`src/rtl/key_pkg.sv`:
```
// Shared types and default timing for the pushbutton conditioner.
package key_pkg;

  typedef enum logic [1:0] {KS_IDLE, KS_DELAY, KS_REPEAT} key_state_e;

  localparam int KEY_DEBOUNCE_DEF = 500_000;
  localparam int KEY_DELAY_DEF    = 25_000_000;
  localparam int KEY_RATE_DEF     = 5_000_000;

  function automatic int key_max(input int a, input int b);
    return (a > b) ? a : b;
  endfunction

endpackage

```
`src/rtl/key_channel.sv`:
```
// One pushbutton: synchronizer, debounce, press/release edges and optional
// auto-repeat (compiled in when KEY_AUTOREPEAT_EN is defined).
module key_channel
  import key_pkg::*;
#(
  parameter int DEBOUNCE_CYCLES = KEY_DEBOUNCE_DEF,
  parameter int REPEAT_DELAY    = KEY_DELAY_DEF,
  parameter int REPEAT_RATE     = KEY_RATE_DEF
) (
  input  logic clk,
  input  logic reset,
  input  logic key_n,
  output logic pressed,
  output logic press,
  output logic release_pulse,
  output logic rpt
);

  localparam int CW = (DEBOUNCE_CYCLES > 1) ? $clog2(DEBOUNCE_CYCLES) : 1;

  logic [1:0]    sync;
  logic          s;
  logic [CW-1:0] cnt;
  logic          settle;
  logic          rise;
  logic          fall;

  assign s      = ~sync[1];
  assign settle = (s != pressed) && (cnt == CW'(DEBOUNCE_CYCLES - 1));
  assign rise   = settle & s;
  assign fall   = settle & ~s;

  // Edge pulses are registered from the settle condition so they coincide with the level change.
  always_ff @(posedge clk) begin
    if (reset) begin
      sync          <= 2'b11;
      pressed       <= 1'b0;
      cnt           <= '0;
      press         <= 1'b0;
      release_pulse <= 1'b0;
    end else begin
      sync          <= {sync[0], key_n};
      press         <= rise;
      release_pulse <= fall;
      if (s == pressed) begin
        cnt <= '0;
      end else if (cnt == CW'(DEBOUNCE_CYCLES - 1)) begin
        pressed <= s;
        cnt     <= '0;
      end else begin
        cnt <= cnt + CW'(1);
      end
    end
  end

`ifdef KEY_AUTOREPEAT_EN
  localparam int RW = (key_max(REPEAT_DELAY, REPEAT_RATE) > 1) ?
                      $clog2(key_max(REPEAT_DELAY, REPEAT_RATE)) : 1;

  key_state_e    state, state_n;
  logic [RW-1:0] rc, rc_n;
  logic          rpt_n;

  always_ff @(posedge clk) begin
    if (reset) begin
      state <= KS_IDLE;
      rc    <= '0;
      rpt   <= 1'b0;
    end else begin
      state <= state_n;
      rc    <= rc_n;
      rpt   <= rpt_n;
    end
  end

  always_comb begin
    state_n = state;
    rc_n    = rc;
    rpt_n   = 1'b0;
    case (state)
      KS_IDLE: begin
        if (rise) begin
          state_n = KS_DELAY;
          rc_n    = '0;
          rpt_n   = 1'b1;
        end
      end
      KS_DELAY: begin
        if (rc == RW'(REPEAT_DELAY - 1)) begin
          state_n = KS_REPEAT;
          rc_n    = '0;
          rpt_n   = 1'b1;
        end else begin
          rc_n = rc + RW'(1);
        end
      end
      KS_REPEAT: begin
        if (rc == RW'(REPEAT_RATE - 1)) begin
          rc_n  = '0;
          rpt_n = 1'b1;
        end else begin
          rc_n = rc + RW'(1);
        end
      end
      default: begin
        state_n = KS_IDLE;
        rc_n    = '0;
      end
    endcase
    // Release beats a repeat that lands on the same cycle.
    if (fall) begin
      state_n = KS_IDLE;
      rc_n    = '0;
      rpt_n   = 1'b0;
    end
  end
`else
  localparam int unused_repeat_cfg = REPEAT_DELAY + REPEAT_RATE;
  assign rpt = press;
`endif

endmodule

```
`src/rtl/key_conditioner.sv`:
```
// Conditions NKEYS raw active-low pushbuttons into clean levels and pulses.
// Auto-repeat is enabled by defining KEY_AUTOREPEAT_EN.
module key_conditioner
  import key_pkg::*;
#(
  parameter int NKEYS           = 4,
  parameter int DEBOUNCE_CYCLES = KEY_DEBOUNCE_DEF,
  parameter int REPEAT_DELAY    = KEY_DELAY_DEF,
  parameter int REPEAT_RATE     = KEY_RATE_DEF
) (
  input  logic             clk,
  input  logic             reset,
  input  logic [NKEYS-1:0] key_n,
  output logic [NKEYS-1:0] pressed,
  output logic [NKEYS-1:0] press,
  output logic [NKEYS-1:0] release_pulse,
  output logic [NKEYS-1:0] rpt
);

  for (genvar i = 0; i < NKEYS; i++) begin : g_key
    key_channel #(
      .DEBOUNCE_CYCLES(DEBOUNCE_CYCLES),
      .REPEAT_DELAY   (REPEAT_DELAY),
      .REPEAT_RATE    (REPEAT_RATE)
    ) u_channel (
      .clk          (clk),
      .reset        (reset),
      .key_n        (key_n[i]),
      .pressed      (pressed[i]),
      .press        (press[i]),
      .release_pulse(release_pulse[i]),
      .rpt          (rpt[i])
    );
  end

endmodule

```
`config.mk`:
```
export PLATFORM = ihp-sg13g2
export DESIGN_NAME = key_conditioner
export DESIGN_NICKNAME = d
export VERILOG_FILES = /design/src/rtl/key_pkg.sv /design/src/rtl/key_channel.sv /design/src/rtl/key_conditioner.sv
export SDC_FILE = /design/constraint.sdc
export NUM_CORES = 1
export LEC_CHECK = 0
export ABC_AREA = 1
export BUFFER_PORTS_ARGS = -buffer_cell sg13g2_buf_2
export CAP_MARGIN = 15
export CORE_MARGIN = 20
export CORE_UTILIZATION = 40
export DETAILED_ROUTE_END_ITERATION = 16
export GPL_ROUTABILITY_DRIVEN = 0
export HOLD_SLACK_MARGIN = 0.05
export PLACE_DENSITY = 0.57
export SETUP_SLACK_MARGIN = 0.05
export SYNTH_ARGS = -nofsm -noshare
export SYNTH_HDL_FRONTEND = slang
export SYNTH_SLANG_ARGS = --single-unit
```
`constraint.sdc`:
```
create_clock -name clk -period 1.7 [get_ports clk]
set_input_delay 0.255 -clock clk [delete_from_list [all_inputs] [get_ports clk]]
set_output_delay 0.255 -clock clk [all_outputs]
set_load 0.03 [all_outputs]
```
# After elaboration in Yosys (flattened, before gate mapping)
# Index checks and enable logic that the tools add are counted.
# op_classes
n_eq_ne	12
add_sub_neg	4
n_reduce_logical	12
bitwise	16
# op_table
operator	n
$add 19x1->19 const B	4
$eq 19x19->1 const B	4
$reduce_or 3->1	4
$and 1x1->1	8
$not 1->1	8
$reduce_and 2->1	4
$eq 1x1->1	4
$logic_and 1x1->1	4
$ne 1x1->1	4
# word_totals
in_bits	6
output_inout_bits	16
word_cells	64
register_bits	96

# Depth between registers and ports, before layout
# Gate-level depths: netlist of run 1.
# logic_depth
depth_word	4
depth_mapped	15
depth_no_buf	15

# Cells and area by module
# Synthesis of run 1 repeated with hierarchy kept, for this count alone.
# hier_totals
cells_unflattened	480
area_unflattened_um2	7903.5
# by_module_without_submodules
mod	instances	seq_area_each_um2	area_per_inst_um2	cells_each
key_channel	4	1175.7	1975.9	120

# Least setup slack after synthesis of run 1
# No wires, ideal clock.
# synth_timing
path_type	flip-flop to flip-flop
startpoint	register g_key[2].u_channel.cnt[2]
endpoint	register g_key[2].u_channel.cnt[18]
stages_incl_launch_ff	12
n_path_buf	0
arrival_ps	1456
synth_period_minus_slack_ps	1575
t_required_ps	1581
setup_time_ps	119
path_slack_ps	125
path_cell_list	dfrbpq_1 -> inv_8 -> nor3_2 -> nand4_1 -> nor3_2 -> nand3_1 -> nor3_2 -> nand3_1 -> nor3_2 -> nand2_2 -> nand2b_2 -> nor2b_2
# synth_between
elab_chain_len	2
elab_cells_between_ends	3
classes_between	1 x add/sub; 1 x eq/ne; 1 x reduce/logical
# synth_lines
item	line_no	source
from (decl)	key_channel.sv:23	logic [CW-1:0] cnt;
from (signal assigned)	key_channel.sv:51	cnt <= cnt + CW'(1);
parallel branches: the longest is 2 deep, another holds $add 19x1->19	n/a	
# Parallel ways; which one is timed is not known.
# A chain may end at the register's enable or synchronous reset.

# Final worst setup path of run 1
# layout_timing
startpoint	register g_key[3].u_channel.cnt[0]
endpoint	register g_key[3].u_channel.cnt[17]
# layout_between
elab_chain_len	2
elab_cells_between_ends	3
classes_between	1 x add/sub; 1 x eq/ne; 1 x reduce/logical
# layout_lines
item	line_no
from (decl)	key_channel.sv:23
from (signal assigned)	key_channel.sv:51
parallel branches: the longest is 2 deep, another holds $add 19x1->19	n/a
# Parallel ways; which one is timed is not known.

==> impl_metrics.csv, run 1 <==
group,metric,value,unit
sta,fmax,615.5,MHz
global_routing,grt_pass1_vias,3160,
detailed_routing,top_layer_used,"Metal4",
clock_tree,cts.clk_slew.worst_paths,0.03,ns
global_routing,grtUsageTotal,4.428,%
worst_setup_path,critical_path.most_common_cell,"nand2_2",
logic_synthesis,netlist_area,0.007864,mm2
detailed_routing,wl_metal3,4456,um
logic_synthesis,synth.avg_cell_area,16.38,um2
detailed_routing,antenna_left,0,
sta,tightestPinTransition,0.2654,ns
final_layout,nFillCells,1084,
final_layout,diodes,0,
detailed_routing,wl,10930,um
hold_path,hp-class,"in -> reg",
worst_setup_path,start_kind,"flip-flop",
clock_tree,cts_sinks,96,
flow_run,cap_violations,0,
clock_tree,cts_tree,"done",
logic_synthesis,ys_seq_elements,96,
global_routing,antenna_found_initial,0,
placement,place.port_buffers,21,
power,p_leak,600.1,nW
final_layout,area_growth,28.47,%
final_layout,fin_area,0.01010,mm2
logic_synthesis,yosys-top-cells-area,"dfrbpq_1, nor2_1, nor3_1",
detailed_routing,wl_metal4,95,um
logic_synthesis,synthTopCellsByCount,"dfrbpq_1, nor2_1, nor3_1",
logic_synthesis,synth_area_leader_cell,"dfrbpq_1",
detailed_routing,wire_per_inst,16.05,um
sta,rsz0062_at_grt,"yes",
detailed_routing,viasPerCell,4.899,
floorplanning,core,0.01901,mm2
clock_tree,cts-root-buf,"buf_8",
outcome,status,"complete, but fails checks",
worst_setup_path,critPathMaxFanout,3,
floorplanning,die_area,0.03248,mm2
floorplanning,taps,0,
worst_setup_path,critPathTopFamily,"simple AND/OR/NAND/NOR gates",
global_routing,grt_start_max_net_pins,17,
worst_setup_path,cp.depth,15,
placement,place_area,0.008738,mm2
sta,fanout_violations,1,
sta,setup_viol_count_final,0,
sta,slew_violations,0,
detailed_routing,drt-metal2-wl,6378,um
logic_synthesis,yosys_warnings,1,
worst_setup_path,crit_slowest_cell,"nor4_2",
worst_setup_path,r2r_setup_slack,0.08,ns
sta,hold_viol,0,
floorplanning,die_w,180.2,um
clock_tree,ctsHoldBuffers,0,
logic_synthesis,synthFlopType,"dfrbpq_1",
detailed_routing,dr.pass1.iters,4,
power,finalPower,5.164,mW
floorplanning,start_util,41.37,%
placement,hpwl,7539,um
logic_synthesis,synth_cell_types,27,
logic_synthesis,synth_top_cell_area_share,59.81,%
logic_synthesis,ys_seq_area_share,59.81,%
logic_synthesis,synthCells,480,
worst_setup_path,critical_path_class,"reg -> reg",
outcome,violations,"max-fanout violations",
sta,fin_skew,0.003717,ns
power,power_density,511.2,mW/mm2
clock_tree,clkLatencyLatePin,0.29,ns
clock_tree,cts_max_level,4,
worst_setup_path,path_buf_inv,1,
worst_setup_path,critPathMaxStageDelay,0.21,ns
clock_tree,numCtsBuffers,17,
final_layout,drive_gt1_share,14.98,%
worst_setup_path,r2r_cells,15,
sta,finalWorstPathRequiredPeriod,1.625,ns
worst_setup_path,end_kind,"flip-flop",
global_routing,grt_pass1_wl,17140,um
sta,slew_headroom,89.42,%
floorplanning,die_y,180.2,um
floorplanning,rows,36,
final_layout,nNetsFinal,689,
detailed_routing,drc,0,
floorplanning,ioPinCount,22,
worst_setup_path,crit_chain,"nand2_2 > nor2b_2 > nand2_2 > nor2_2 > nand2_2 > nor2_2 > nand2_2 > nor2b_2 > nand4_1 > nor4_2 > buf_2 > nand2_2 > nor2b_2 > nor2_2 > nor2_2",
sta,period_share,95.56,%
power,ir_drop,0.01352,V
worst_setup_path,worst_ep_arrival_time,1.80,ns
detailed_routing,dr_total_vias,3336,
global_routing,grt_overflow,0,
logic_synthesis,yosysMostFrequentCell,"dfrbpq_1",
detailed_routing,drtIter0Drc,100,
hold_path,whs_path_depth,2,
clock_tree,clk_path_buf_depth,2,
worst_setup_path,critical_path_required,1.88,ns
==> report_power, final <==
part	internal (mW)	switching [mW]	total [mW]
sequential	3.05	0.00383	3.06
clock	1.41	0.644	2.05
combinational	0.0123	0.0432	0.0556
total	4.47	0.691	5.16
==> worst reg2reg max path, stage by stage, from the launching register on <==
cell and delay (ns):
dfrbpq_2 0.19, nand2_2 0.06, nor2b_2 0.07, nand2_2 0.06
nor2_2 0.08, nand2_2 0.06, nor2_2 0.09, nand2_2 0.07
nor2b_2 0.06, nand4_1 0.15, nor4_2 0.21, buf_2 0.14
nand2_2 0.07, nor2b_2 0.09, nor2_2 0.06, nor2_2 0.05
==> cells in the final DEF, fill, tap and decap left out, types with 4 or more instances in the layout <==
master,instances
nor3_1,66
nor2b_2,10
nand3_1,10
nor2b_1,4
nand2_2,20
nand2_1,31
dfrbpq_2,8
nor3_2,11
tiehi,96
a21oi_1,10
dfrbpq_1,88
inv_1,63
nor2_1,83
nor4_1,9
buf_2,23
buf_16,16
nand2b_1,13
nand4_1,8
buf_1,87
nor2_2,8
==> routing by layer <==
layer | GRT usage [%] | vias to the layer above
Metal1 | - | 1910
Metal2 | 11.07 | 1402
Metal3 | 7.090 | 24
Metal4 | 0 | 0
Metal5 | 0 | -
==> final cells by class <==
| type | count | area [um2] | area share, % |
|---|---|---|---|
| Clock buffer | 17 | 749.3 | 7.417 |
| Tie cell | 96 | 696.7 | 6.897 |
| Timing Repair Buffer | 110 | 840.1 | 8.315 |
| Inverter | 66 | 375.6 | 3.718 |
| Sequential cell | 96 | 4717 | 46.70 |
| Multi-Input combinational cell | 296 | 2723 | 26.96 |
==> sequential cells by signal, indices dropped and copies added, names as in the netlist <==
| name | count |
|---|---|
| g_key.u_channel.sync | 8 |
| g_key.u_channel.press | 4 |
| g_key.u_channel.cnt | 76 |
| g_key.u_channel.pressed | 4 |
| g_key.u_channel.release_pulse | 4 |
==> through the flow <==
| stage | hold WS [ns] | worst slack [ns] | instances | TNS (ns) | util [%] |
|---|---|---|---|---|---|
| after global routing | 0.09510 | -0.05812 | 681 | -0.1793 | 53.15 |
| after global placement | 0.2569 | 0.07643 | 595 | 0 | 45.97 |
| final | 0.1185 | 0.07542 | 681 | 0 | 53.15 |
| after floorplan | 0.2463 | 0.1252 | 575 | 0 | - |
| after detailed placement | 0.2564 | 0.02463 | 595 | 0 | 45.97 |
| after CTS | 0.1034 | 0.03971 | 616 | 0 | 50.07 |
==> path summary, 6_finish.rpt <==
| path | end | startpoint |
|---|---|---|
| min | g_key[0].u_channel.sync[0] | key_n[0] |
| min reg2reg | g_key[0].u_channel.sync[1] | g_key[0].u_channel.sync[0] |
| max | g_key[3].u_channel.cnt[17] | g_key[3].u_channel.cnt[0] |
| max reg2reg | g_key[3].u_channel.cnt[17] | g_key[3].u_channel.cnt[0] |
==> timing repair <==
item	CTS	global route
pin swaps	2	23
setup buffers	4	65
resized for setup	0	33
endpoints found under the setup margin	3	18
==> kinds of logic after synthesis <==
group           after synthesis  share of synthesized area [%]
xor+xnor                      4                         0.7383
flops                        96                          59.81
other cells                   1                        0.09229
buf+inv                      87                          6.668
compound gates               14                          1.661
simple gates                278                          31.03
No activity file was read; power rests on OpenSTA's default activity.
==> inputs of run 2 (changes only) <==
- SETUP_SLACK_MARGIN: 0.05 -> 0.5
==> impl_metrics.csv, run 2 (synthesis gave the netlist of run 1 again) <==
group,metric,value,unit
worst_setup_path,end_kind,"flip-flop",
detailed_routing,wire_per_inst,17.85,um
global_routing,grt_start_max_net_pins,17,
placement,hpwl,7640,um
flow_run,cap_violations,0,
sta,tightestPinTransition,0.2154,ns
power,clockPowerShare,41.5,%
detailed_routing,viasPerCell,4.876,
global_routing,grt_pass1_vias,3751,
global_routing,grt_overflow,0,
final_layout,largest_reg_flops,76,
power,p_int,4.576,mW
worst_setup_path,critical_path_class,"reg -> reg",
final_layout,final_cell_mix,"buf_1, tiehi, dfrbpq_1",
detailed_routing,dr.pass1.iters,4,
global_routing,antenna_found_initial,0,
floorplanning,ioPinCount,22,
final_layout,nFillCells,1013,
detailed_routing,drt-metal2-wl,8578,um
sta,hold_viol,0,
sta,fmax,619.3,MHz
sta,slew_violations,0,
detailed_routing,top_layer_used,"Metal4",
global_routing,grt_pass1_wl,21820,um
floorplanning,die_w,180.2,um
detailed_routing,wl_metal4,501,um
sta,fin_skew,0.005276,ns
worst_setup_path,crit_slowest_cell,"dfrbpq_2",
placement,place_area,0.008820,mm2
floorplanning,die_y,180.2,um
power,p_sw_share,14.23,%
floorplanning,core,0.01901,mm2
final_layout,final_util,60.47,%
floorplanning,rows,36,
worst_setup_path,critical_path_required,1.87,ns
sta,rsz0062_at_grt,"yes",
final_layout,diodes,0,
power,p_sw,759.6,uW
clock_tree,cts_tree,"done",
detailed_routing,drtIter0Drc,129,
detailed_routing,drc,0,
final_layout,nNetsFinal,784,
outcome,violations,"max-fanout violations",
floorplanning,die_area,0.03248,mm2
final_layout,fin_area,0.01149,mm2
final_layout,final_common_cell,"buf_1",
sta,fin_ws,0.08535,ns
worst_setup_path,start_kind,"flip-flop",
placement,place_ws,0.03251,ns
power,p_leak,531.5,nW
clock_tree,cts_sinks,96,
sta,setup_viol_count_final,0,
floorplanning,taps,0,
clock_tree,cts-root-buf,"buf_8",
final_layout,largestRegisters,"g_key.u_channel.cnt x76, g_key.u_channel.sync x8",
final_layout,area_growth,46.17,%
power,ir_drop,0.006636,V
clock_tree,cts_max_level,4,
detailed_routing,dr_total_vias,3857,
worst_setup_path,worst_ep_arrival_time,1.79,ns
final_layout,top_register,"g_key.u_channel.cnt",
worst_setup_path,critical_path.most_common_cell,"buf_1",
sta,period_share,94.98,%
clock_tree,cts.clk_slew.worst_paths,0.03,ns
hold_path,hp-class,"in -> reg",
power,power_density,464.3,mW/mm2
clock_tree,clkLatencyLatePin,0.30,ns
clock_tree,clk_path_buf_depth,2,
placement,place.port_buffers,21,
detailed_routing,wl_metal3,5036,um
final_layout,drive_gt1_share,27.94,%
power,comb_power_share,1.2,%
sta,tns,0,ns
power,pwr-share-seq,57.3,%
detailed_routing,wl,14120,um
sta,fanout_violations,1,
global_routing,grtUsageTotal,5.727,%
floorplanning,start_util,41.37,%
worst_setup_path,critPathMaxFanout,2,
sta,slew_headroom,91.41,%
detailed_routing,antenna_left,0,
clock_tree,numCtsBuffers,17,
sta,finalWorstPathRequiredPeriod,1.615,ns
outcome,status,"complete, but fails checks",
worst_setup_path,crit_chain,"nand2_2 > nor2b_2 > buf_1 > buf_1 > buf_1 > buf_1 > buf_1 > buf_1 > buf_2 > buf_1 > buf_1 > buf_1 > buf_2 > buf_2 > buf_1 > buf_1 > buf_2 > nor2_2 > nor3_2",
worst_setup_path,critPathMaxStageDelay,0.19,ns
[run 2: cell count changes in the layout (fill, tap and decap cells not counted), moves of 5 or more]
cell      before  now
nor2_2         8   25
nor3_2        11   43
buf_2         23   55
dfrbpq_2       8   14
inv_1         63   50
nor3_1        66   34
nand2_2       20   26
buf_1         87  157
inv_2          2   10
nand2_1       31   25
nor2_1        83   66
dfrbpq_1      88   82
buf_8          1    6
[run 2: stage by stage]
step	cells	total power, mW	hold WS, ns
after CTS	764	5.363	0.1018
after floorplan	575	3.122	0.2469
after global placement	598	3.136	0.2531
final	791	5.336	0.1163
after detailed placement	598	3.137	0.2567
after global routing	791	5.480	0.1033
[run 2: power groups by stage]
stage,logic (mW),registers [mW],clock network (mW)
floorplan,0.0389,3.08,0
global placement,0.0517,3.08,0
detailed placement,0.0524,3.08,0
CTS,0.0557,3.06,2.25
global route,0.0738,3.06,2.35
finish,0.0637,3.06,2.22
[run 2: what timing repair did]
action,CTS,global route
resized for setup,49,102
setup buffers,134,27
pin swaps,43,43
hold buffers,0,0
endpoints found under the setup margin,65,72
gates cloned,0,0
[run 2: final timing paths]
path | from | slack [ns] | to | cells past startpoint
worst max-delay path | g_key[3].u_channel.cnt[0] | 0.09 | g_key[3].u_channel.cnt[3] | 19
worst min-delay path | key_n[0] | 0.12 | g_key[0].u_channel.sync[0] | 2
worst max register to register | g_key[3].u_channel.cnt[0] | 0.09 | g_key[3].u_channel.cnt[3] | 19
worst min register to register | g_key[0].u_channel.sync[0] | 0.26 | g_key[0].u_channel.sync[1] | 1
[run 2: per-layer routing]
layer,GRT usage (%),up-vias
Metal1,-,2119
Metal3,7.815,76
Metal5,0,-
Metal2,15.69,1662
Metal4,0.3978,0
[run 2: cell type report]
cell class / instances / area (um2) / area share (%)
repair buffers: 205 / 1691 / 14.71
clock buffers: 32 / 858.2 / 7.466
flip-flops and latches: 96 / 4728 / 41.14
multi-input cells: 296 / 3088 / 26.87
inverters: 66 / 431.8 / 3.757
tie cells: 96 / 696.7 / 6.062
[run 2: critical path: cells and delay by family (launching register included)]
family | cells | cell delay [ns]
buf+inv | 15 | 1.07
flops | 1 | 0.19
simple gates | 4 | 0.24
